$ cat config.mk
export PLATFORM = asap7
export DESIGN_NAME = fetch_stage
export DESIGN_NICKNAME = d
export VERILOG_FILES = /design/src/rtl/fetch_stage.sv
export SDC_FILE = /design/constraint.sdc
export NUM_CORES = 1
export LEC_CHECK = 0
export ABC_AREA = 1
export BUFFER_PORTS_ARGS = -buffer_cell BUFx4_ASAP7_75t_R
export CORE_MARGIN = 0.5
export CORE_UTILIZATION = 25
export CORNER = BC
export CTS_CLUSTER_DIAMETER = 5
export DETAILED_ROUTE_END_ITERATION = 8
export GPL_TIMING_DRIVEN = 0
export SLEW_MARGIN = 40
export SYNTH_ARGS = -nofsm -noshare
export SYNTH_HDL_FRONTEND = slang
export SYNTH_SLANG_ARGS = --single-unit
$ cat constraint.sdc
# times in ps, capacitances in fF
create_clock -name clk -period 729 [get_ports clk]
set_input_delay 72.9 -clock clk [delete_from_list [all_inputs] [get_ports clk]]
set_output_delay 72.9 -clock clk [all_outputs]
set_load 2 [all_outputs]
$ cat src/rtl/fetch_stage.sv
// Instruction fetch front end: owns the fetch PC, issues to a one-cycle synchronous imem,
// and queues returned words in a 2-entry FIFO (output slot + skid) presented to decode.
module fetch_stage #(
  parameter logic [63:0] RESET_PC = 64'h0
) (
  input  logic        clk,
  input  logic        reset,
  output logic        imem_req,
  output logic [63:0] imem_addr,
  input  logic [31:0] imem_inst,
  input  logic        redirect_valid,
  input  logic [63:0] redirect_pc,
  output logic        id_valid,
  input  logic        id_ready,
  output logic [63:0] id_pc,
  output logic [31:0] id_inst
);

  logic [63:0] pc_q, pc_n;
  logic        infl_v, infl_v_n;
  logic [63:0] infl_pc, infl_pc_n;
  logic        out_v, out_v_n;
  logic [63:0] out_pc, out_pc_n;
  logic [31:0] out_inst, out_inst_n;
  logic        skid_v, skid_v_n;
  logic [63:0] skid_pc, skid_pc_n;
  logic [31:0] skid_inst, skid_inst_n;

  logic       fire;
  logic [1:0] occ;
  logic       unused_ok;

  // Redirect targets are word aligned; the low bits are dropped on purpose.
  assign unused_ok = ^redirect_pc[1:0];

  assign fire      = out_v & id_ready;
  assign occ       = {1'b0, out_v} + {1'b0, skid_v} + {1'b0, infl_v};
  assign imem_req  = !reset && !redirect_valid && ((occ - {1'b0, fire}) <= 2'd1);
  assign imem_addr = pc_q;

  assign id_valid = out_v;
  assign id_pc    = out_pc;
  assign id_inst  = out_inst;

  always_comb begin
    pc_n        = pc_q;
    infl_v_n    = 1'b0;
    infl_pc_n   = infl_pc;
    out_v_n     = out_v;
    out_pc_n    = out_pc;
    out_inst_n  = out_inst;
    skid_v_n    = skid_v;
    skid_pc_n   = skid_pc;
    skid_inst_n = skid_inst;

    if (fire) begin
      out_v_n  = skid_v;
      skid_v_n = 1'b0;
      if (skid_v) begin
        out_pc_n   = skid_pc;
        out_inst_n = skid_inst;
      end
    end

    // Returning word fills the first free slot after the dequeue shift.
    if (infl_v) begin
      if (!out_v_n) begin
        out_v_n    = 1'b1;
        out_pc_n   = infl_pc;
        out_inst_n = imem_inst;
      end else if (!skid_v_n) begin
        skid_v_n    = 1'b1;
        skid_pc_n   = infl_pc;
        skid_inst_n = imem_inst;
      end
    end

    if (imem_req) begin
      infl_v_n  = 1'b1;
      infl_pc_n = pc_q;
      pc_n      = pc_q + 64'd4;
    end

    if (redirect_valid) begin
      out_v_n  = 1'b0;
      skid_v_n = 1'b0;
      infl_v_n = 1'b0;
      pc_n     = {redirect_pc[63:2], 2'b00};
    end
  end

  always_ff @(posedge clk or posedge reset) begin
    if (reset) begin
      pc_q      <= RESET_PC;
      infl_v    <= 1'b0;
      infl_pc   <= 64'h0;
      out_v     <= 1'b0;
      out_pc    <= 64'h0;
      out_inst  <= 32'h0;
      skid_v    <= 1'b0;
      skid_pc   <= 64'h0;
      skid_inst <= 32'h0;
    end else begin
      pc_q      <= pc_n;
      infl_v    <= infl_v_n;
      infl_pc   <= infl_pc_n;
      out_v     <= out_v_n;
      out_pc    <= out_pc_n;
      out_inst  <= out_inst_n;
      skid_v    <= skid_v_n;
      skid_pc   <= skid_pc_n;
      skid_inst <= skid_inst_n;
    end
  end

endmodule

==> flow_summary.toml, run 1 <==
[setup_path]
r2r_start = "infl_v$_DFF_PP0_"
cpMaxStageDelayCell = "DFFASRHQNx1"
ff2ff_path_depth = 8
slowest_delay_ps = 49
crit_top_cell = "BUFx2"
cp_cell_sequence = "INVx1 -> OA21x2 -> BUFx2 -> NOR2x2 -> BUFx2 -> BUFx2 -> BUFx4"
cp-end-kind = "output port"
crit_required_ps = 656
cpLargestDelayFamily = "buffers and inverters"
arrival_ps = 330
worstReg2RegEnd = "imem_addr[51]$_DFFE_PP0P_"
cp_num_buf_inv = 5
worstSetupStartpointType = "flop"
crit_type = "reg -> out"
reg2reg_slack_ps = 458
critical_path_peak_fanout = 11

[global_routing]
grt_pass1_vias = 16400
grt_overflow = 0
grt.total_usage = 0.0798
grt_pass1_wl_mm = 10.4
grt_max_degree = 36

[route]
wl_mm = 7.13
drc_errors = 0
m2_length_mm = 2.85
wl_m4_um = 726
dr.pass1.iters = 4
drt_iter0_drc = 331
routed-wl-m3_mm = 3.16
num_vias = 18064
via_per_inst = 6.47
routedWlPerCell_um = 2.56
drtAntennaViolNets = 0

[place]
gp_congestion = 0.564
dpl_worst_slack_ps = 377
hpwl_mm = 5.67
dpl.cell_count = 2684
numPortBuffers = 256

[clock_tree]
clk_latency_ps = 82
cts_sinks = 316
path_clk_slew_ps = 9
tritoncts = "done"
root_buffer = "BUFx8"
clockBufferDepth = 3
cts.repair.resized = 0
cts_setup_buffers = 0
hold_buffers = 0
cts_made_buffers = 56
h-tree-depth = 2

[die]
initial_core_util = 0.253
io_pins = 262
die-height_um = 32.8
std_cell_rows = 117
core_um2 = 1000
dieArea_um2 = 1080
die-width_um = 32.8

[sta]
worst_slew_pin_slew_ps = 91.5
drv_slew = 0
tns_ps = 0
fin_skew_ps = 8.78
relSlewSlack = 0.714
fin_hold_ws_ps = 9.52
hold_viol = 0
fin_crit_sh = 0.552
setup_slack_ps = 327
rsz0062_at_grt = "false"
min_period_ps = 402
timing.fmax_ghz = 2.48
setup_violations = 0

[pwr]
cell_internal_pwr_mw = 1.85
switching_power_uw = 857
p_sw_frac = 0.317
powerDensity_nw_per_um2 = 8160
peakVddDrop_mv = 2.84
p_seq_frac = 0.323
combPwrFrac = 0.225
clock_power_share = 0.452
p_leak_nw = 161

[synthesis]
netlist_instances = 1809
yosysTopAreaCell = "DFFASRHQNx1"
ys_types = 27
yosysWarnings = 1
ys_seq_area_frac = 0.473
synth_seq_cells = 316
yosys-top-cells-area = "DFFASRHQNx1 47%, NOR2x1 9.4%, AOI22x1 7.8%"
yosysTopAreaCellShare = 0.473
synth.avg_cell_area_um2 = 0.140
syn_area_um2 = 253

[cells_and_area]
drive_gt1_frac = 0.218
nets = 2549
syn_to_final_growth_pct = 30.7
antennaDiodeCount = 0
fill_cells = 4826
layout.cells.non_filler = 2790

[job]
max_cap_violations = 0

[status]
outcome = "completed"

[worst_hold_path]
worstHoldPathType = "in -> async"
[cells in the final DEF (no fill, tap or decap), drive strengths merged]
cell,netlist,routed
AOI22,135,135
OAI21,166,166
NAND2,168,168
TIELO,1,2
OAI22,1,1
INV,348,369
AOI21,16,16
OA21,5,5
OR2,6,6
TIEHI,1,316
CKINVDC,0,13
NOR3,25,25
NAND3,29,29
XNOR2,1,1
AND3,1,1
XOR2,22,22
AO21,160,160
NOR2,275,275
BUF,88,426
DFFASRHQN,316,316
AO22,2,2
AND2,43,43
[cells by family (layout without fill, tap and decap cells)]
group / after synthesis / in the layout / share of synthesized area
other cells: 2 / 318 / 0.000345
flops: 316 / 316 / 0.473
buf+inv: 436 / 808 / 0.0870
compound gates: 485 / 485 / 0.220
xor+xnor: 23 / 23 / 0.0146
simple gates: 547 / 547 / 0.205
[cell type report]
class	instances	area (um2)	area share
plain buffers	88	6.79	0.0205
clock buffers	72	19.8	0.0596
clock inverters	34	6.31	0.0191
inverters	348	15.3	0.0462
multi-input cells	1055	112	0.337
flip-flops and latches	316	120	0.362
well taps	293	8.54	0.0258
tie cells	318	13.9	0.0420
repair buffers	266	29.3	0.0886
[layer usage]
metal / global-route usage / share of wire / up-vias
M1: - / - / 6675
M7: 0 / 0 / -
M3: 0.147 / 0.44 / 934
M5: 0.0275 / 0.055 / 0
M4: 0.0326 / 0.10 / 225
M6: 0 / 0 / 0
M2: 0.187 / 0.40 / 10230
[synthesized netlist by cell type]
cell and n:
BUFx2 78, NOR3x1 25, XNOR2x2 1, TIEHIx1 1, INVx1 346, AOI21x1 16, XOR2x2 22, INVx2 1
NOR2x1 273, AND2x2 43, NOR2x2 2, AO22x1 2, NAND2x2 2, OAI21x1 166, AO21x1 160, OR2x2 6
INVx3 1, BUFx3 6, OAI22x1 1, NAND3x1 29, DFFASRHQNx1 316, AOI22x1 135, TIELOx1 1, NAND2x1 166
BUFx6f 4, OA21x2 5, AND3x1 1
[through the flow]
stage | area [um2] | power, mW | util
floorplan | 267 | 1.32 | -
global placement | 302 | 1.51 | 0.301
detailed placement | 305 | 1.50 | 0.304
CTS | 331 | 2.72 | 0.330
global route | 331 | 2.79 | 0.330
finish | 331 | 2.70 | 0.330
[state kept, by name (all words and copies together), names as in the netlist]
signal and flops:
id_pc 63, imem_addr 62, infl_pc 62, skid_pc 62, id_inst 32, skid_inst 32, id_valid 1, infl_v 1
skid_v 1
[worst max path at each step]
stage	from	end	slack (ps)	cells past startpoint
floorplan	reset	id_inst[0]$_DFFE_PP0P_	52	1
global placement	reset	id_pc[25]$_DFFE_PP0P_	-145	2
global route	infl_v$_DFF_PP0_	imem_req	313	7
CTS	infl_v$_DFF_PP0_	imem_req	324	7
detailed placement	id_ready	imem_req	377	8
finish	infl_v$_DFF_PP0_	imem_req	327	7
[power groups by stage]
stage               Clock (mW)  Sequential [mW]  Combinational (mW)
finish                    1.22            0.874               0.609
detailed placement           0            0.883               0.613
floorplan                    0            0.885               0.431
global placement             0            0.903               0.602
CTS                       1.23            0.875               0.615
global route              1.27            0.884               0.644
[worst register-to-register path: stages (launching register included)]
cell and delay [ps]:
DFFASRHQNx1 49, INVx1 18, OA21x2 19, BUFx2 26, OAI21x1 38, INVx3 40, BUFx6f 26, AOI22x1 19
NAND3x1 17
No activity file was read; power rests on OpenSTA's default activity.
==> run 2: changes to the inputs <==
==> constraint.sdc (replaced) <==
# times in ps, capacitances in fF
create_clock -name clk -period 385 [get_ports clk]
set_input_delay 38.5 -clock clk [delete_from_list [all_inputs] [get_ports clk]]
set_output_delay 38.5 -clock clk [all_outputs]
set_load 2 [all_outputs]
==> run 2 against run 1 <==
Via count is 7.6% higher. Worst hold slack got worse by 4.3 ps. Die area unchanged. Cell count rose by 9.6%. Core utilization grew 1.7 points. Clock skew grew 1.4 ps. Design area grew 5.2%. Clock power up 87%. Sequential cell count is the same. Largest cell class unchanged.
==> flow_summary.toml, run 2 (synthesis results as in run 1) <==
[setup_path]
arrival_ps = 328
ff2ff_path_depth = 9
worstReg2RegEnd = "imem_addr[33]$_DFFE_PP0P_"
r2r_start = "infl_v$_DFF_PP0_"
crit_type = "reg -> out"
cp_cell_sequence = "INVx1 -> OA21x2 -> BUFx2 -> NOR2x2 -> BUFx2 -> BUFx2 -> BUFx4"
reg2reg_slack_ps = 108
worstSetupStartpointType = "flop"
slowest_delay_ps = 49
crit_required_ps = 347
critical_path_peak_fanout = 11
cp-end-kind = "output port"
cpMaxStageDelayCell = "DFFASRHQNx1"
crit_top_cell = "BUFx2"

[route]
wl_mm = 7.29
drc_errors = 0
dr.pass1.iters = 4
drtAntennaViolNets = 0
num_vias = 19441
drt_iter0_drc = 338
routedWlPerCell_um = 2.38
m2_length_mm = 2.85
routed-wl-m3_mm = 3.43
via_per_inst = 6.36
wl_m4_um = 720

[cells_and_area]
seqCellArea_um2 = 120
nets = 2817
final_common_cell = "BUFx2"
syn_to_final_growth_pct = 37.5
antennaDiodeCount = 0
layout.cells.non_filler = 3057
final_cell_mix = "353 x BUFx2, 345 x INVx1, 316 x DFFASRHQNx1, 316 x TIEHIx1, 273 x NOR2x1"
stdcell_area_um2 = 349
multi_input_area_um2 = 112
drive_gt1_frac = 0.293
largest_reg_flops = 63
fill_cells = 4842

[global_routing]
grt_max_degree = 63
grt.total_usage = 0.0809
grt_pass1_vias = 17490
grt_overflow = 0
grt_pass1_wl_mm = 10.6

[pwr]
powerDensity_nw_per_um2 = 14800
p_leak_nw = 172
peakVddDrop_mv = 5.61
power_mw = 5.16

[sta]
fin_crit_sh = 0.952
fin_hold_ws_ps = 5.19
worst_slew_pin_slew_ps = 142
relSlewSlack = 0.556
drv_slew = 0
fin_skew_ps = 10.2
tns_ps = 0
rsz0062_at_grt = "false"
min_period_ps = 366
hold_viol = 0
setup_violations = 0
timing.fmax_ghz = 2.73

[die]
initial_core_util = 0.253
io_pins = 262
die-height_um = 32.8
die-width_um = 32.8
dieArea_um2 = 1080
core_um2 = 1000
std_cell_rows = 117

[clock_tree]
path_clk_slew_ps = 9
h-tree-depth = 2
cts_made_buffers = 55
tritoncts = "done"
clockBufferDepth = 3
root_buffer = "BUFx8"
cts_setup_buffers = 0
hold_buffers = 272
cts.repair.resized = 0
clk_latency_ps = 80
cts_sinks = 316

[job]
max_cap_violations = 0

[place]
dpl.cell_count = 2679
numPortBuffers = 256
dpl_cell_area_um2 = 304
hpwl_mm = 5.63
gp_congestion = 0.566

[status]
outcome = "completed"

[worst_hold_path]
worstHoldPathType = "in -> async"
==> run 2: cell count changes in the layout (fill, tap and decap cells not counted), moves of 2 or more <==
cell	change
BUFx16f	-5
BUFx2	+270
CKINVDCx12	-2
INVx4	+2
INVx5	+2
==> run 2: worst max path at each step <==
| stage | start | to | slack [ps] |
|---|---|---|---|
| floorplan | reset | id_inst[0]$_DFFE_PP0P_ | 48 |
| global placement | reset | id_pc[56]$_DFFE_PP0P_ | -77 |
| detailed placement | id_ready | imem_req | 103 |
| CTS | infl_v$_DFF_PP0_ | imem_req | 15 |
| global route | infl_v$_DFF_PP0_ | imem_req | 6 |
| finish | infl_v$_DFF_PP0_ | imem_req | 19 |
==> run 2: per-stage QoR <==
| stage | util | worst slack (ps) |
|---|---|---|
| floorplan | - | 48.2 |
| global placement | 0.301 | -77.3 |
| detailed placement | 0.303 | 103 |
| CTS | 0.347 | 15.3 |
| global route | 0.348 | 5.58 |
| finish | 0.348 | 18.7 |
==> run 2: routing by layer <==
layer  GRT usage  share of wire  up-vias
M1             -              -     7210
M5        0.0207          0.038        0
M2         0.188           0.39    11033
M3         0.159           0.47      983
M4        0.0293          0.099      215
M7             0              0        -
M6             0              0        0
==> run 2: layout make-up <==
| class | count | share of cell area |
|---|---|---|
| Buffer | 88 | 0.0195 |
| Clock buffer | 68 | 0.0560 |
| Clock inverter | 36 | 0.0157 |
| Inverter | 348 | 0.0440 |
| Multi-Input combinational cell | 1055 | 0.320 |
| Sequential cell | 316 | 0.344 |
| Tap cell | 293 | 0.0245 |
| Tie cell | 318 | 0.0399 |
| Timing Repair Buffer | 535 | 0.137 |
==> run 2: worst max-delay path: cells and delay by family, from the launching register on <==
kind,cells,cell delay (ps)
compound gates,1,19
simple gates,1,27
flops,1,49
buf+inv,5,142
==> run 2: power breakdown <==
group	internal [mW]	switching [mW]
logic	0.592	0.625
registers	1.43	0.227
clock network	1.51	0.778
total	3.53	1.63
==> run 3: changes to the inputs <==
--- a/config.mk
+++ b/config.mk
@@ -13,6 +13,7 @@
 export CTS_CLUSTER_DIAMETER = 5
 export DETAILED_ROUTE_END_ITERATION = 8
 export GPL_TIMING_DRIVEN = 0
+export REMOVE_ABC_BUFFERS = 1
 export SLEW_MARGIN = 40
 export SYNTH_ARGS = -nofsm -noshare
 export SYNTH_HDL_FRONTEND = slang
==> run 3 against run 2 <==
Design area is 1.9% higher. Routed wire length down 5.9%. Non-clock buffer count fell by 115. Worst hold slack better by 0.30 ps.
==> flow_summary.toml, run 3 (synthesis results as in run 1) <==
[status]
outcome = "completed"

[route]
dr.pass1.iters = 4
via_per_inst = 6.33
routed-wl-m3_mm = 3.13
m2_length_mm = 2.80
num_vias = 18775
drtAntennaViolNets = 0
routedWlPerCell_um = 2.31
drt_iter0_drc = 317
wl_mm = 6.86
wl_m4_um = 633
drc_errors = 0

[sta]
setup_slack_ps = 9.29
setup_violations = 0
fin_crit_sh = 0.976
fin_skew_ps = 7.67
rsz0062_at_grt = "false"
min_period_ps = 376
worst_slew_pin_slew_ps = 173
relSlewSlack = 0.460
timing.fmax_ghz = 2.66
drv_slew = 0
hold_viol = 0

[clock_tree]
path_clk_slew_ps = 9
root_buffer = "BUFx8"
clk_latency_ps = 75
tritoncts = "done"
cts_made_buffers = 71
clockBufferDepth = 3
h-tree-depth = 3
cts_sinks = 316

[setup_path]
slowest_delay_ps = 46
crit_type = "reg -> reg"
critical_path_peak_fanout = 37
arrival_ps = 431
cpMaxStageDelayCell = "DFFASRHQNx1"
cp-end-kind = "flop"
crit_required_ps = 440
crit_top_cell = "BUFx16f"
cp_cell_sequence = "INVx2 -> AND2x2 -> AO21x2 -> NOR2x2 -> BUFx10 -> BUFx16f -> BUFx16f -> BUFx16f -> NOR2x2 -> INVx5 -> BUFx16f -> BUFx16f -> OAI21x1"
worstSetupStartpointType = "flop"

[die]
dieArea_um2 = 1080
die-height_um = 32.8
std_cell_rows = 117
core_um2 = 1000
die-width_um = 32.8
io_pins = 262
initial_core_util = 0.253

[global_routing]
use_m3 = 0.145
grt_pass1_wl_mm = 10.1
m4_usage = 0.0284
top_usage_layer = "M2"
grt_max_degree = 64
grt_util_m2 = 0.183
grt_pass1_vias = 16990
grt_overflow = 0
grt.total_usage = 0.0771

[pwr]
peakVddDrop_mv = 5.71
p_leak_nw = 184
powerDensity_nw_per_um2 = 16100
power_mw = 5.72

[cells_and_area]
final_common_cell = "INVx1"
drive_gt1_frac = 0.272
antennaDiodeCount = 0
final_cell_mix = "342 x INVx1, 316 x DFFASRHQNx1, 316 x TIEHIx1, 270 x NOR2x1, 257 x BUFx4"
layout.cells.non_filler = 2965
finish.utilization = 0.354
syn_to_final_growth_pct = 40.1
nets = 2718
stdcell_area_um2 = 355
largest_reg_flops = 63

[worst_hold_path]
worstHoldPathType = "in -> reg"

[place]
dpl_cell_area_um2 = 309
gp_congestion = 0.547
dpl_worst_slack_ps = -40.2
hpwl_mm = 5.17
dpl.cell_count = 2630
numPortBuffers = 257

[job]
max_cap_violations = 0
[run 3: cell count changes in the layout (fill, tap and decap cells not counted), sizes merged]
cell,before,now
BUF,691,604
CKINVDC,9,7
INV,375,372
[run 3: path summary, 6_finish.rpt]
path | start | end | slack (ps) | depth (start not counted)
worst max-delay path | id_valid$_DFF_PP0_ | id_pc[8]$_DFFE_PP0P_ | 9 | 13
worst min-delay path | redirect_pc[42] | imem_addr[42]$_DFFE_PP0P_ | 5 | 6
worst max register to register | id_valid$_DFF_PP0_ | id_pc[8]$_DFFE_PP0P_ | 9 | 13
worst min register to register | id_inst[8]$_DFFE_PP0P_ | id_inst[8]$_DFFE_PP0P_ | 38 | 1
max in group asynchronous | reset | id_inst[19]$_DFFE_PP0P_ | 219 | 8
min in group asynchronous | reset | imem_addr[6]$_DFFE_PP0P_ | 9 | 4
[run 3: worst max-delay path: cells and delay by family (launching register included)]
family / cells / cell delay (ps)
DFF: 1 / 46
buffers and inverters: 8 / 146
AOI/OAI and AO/OA: 2 / 47
and+or+nand+nor: 3 / 41
[run 3: cell type report]
cell class / count / area (um2)
clock buffer: 96 / 26.8
clock inverter: 31 / 4.46
fill: 4775 / 648
inverter: 348 / 15.4
multi-input combinational: 1055 / 112
sequential: 316 / 120
tap: 293 / 8.54
tie: 318 / 13.9
timing repair buffer: 508 / 54.4
[run 3: layer usage]
metal / vias to the layer above / part of all wire
M6: 0 / 0
M5: 0 / 0.044
M4: 238 / 0.092
M7: - / 0
M3: 917 / 0.46
M1: 7019 / -
M2: 10601 / 0.41
[run 3: timing repair]
item                                    4_1_cts  5_1_grt
gates cloned                                  0        0
hold buffers                                202        0
hold endpoints to repair                    147        0
resized for setup                             1        4
pin swaps                                     1        3
setup buffers                                 2        4
endpoints found under the setup margin       18       17
[run 3: through the flow]
step,hold slack [ps],setup TNS (ps)
floorplan,36.8,-144797
global placement,37.7,-274713
detailed placement,38.0,-1220
CTS,0.0581,0
global route,0.722,0
finish,5.48,0
[run 3: where the power goes]
group	switching, mW	total (mW)	internal (mW)
registers	0.229	1.66	1.43
clock network	0.845	2.84	2.00
logic	0.613	1.21	0.600
total	1.69	5.72	4.03
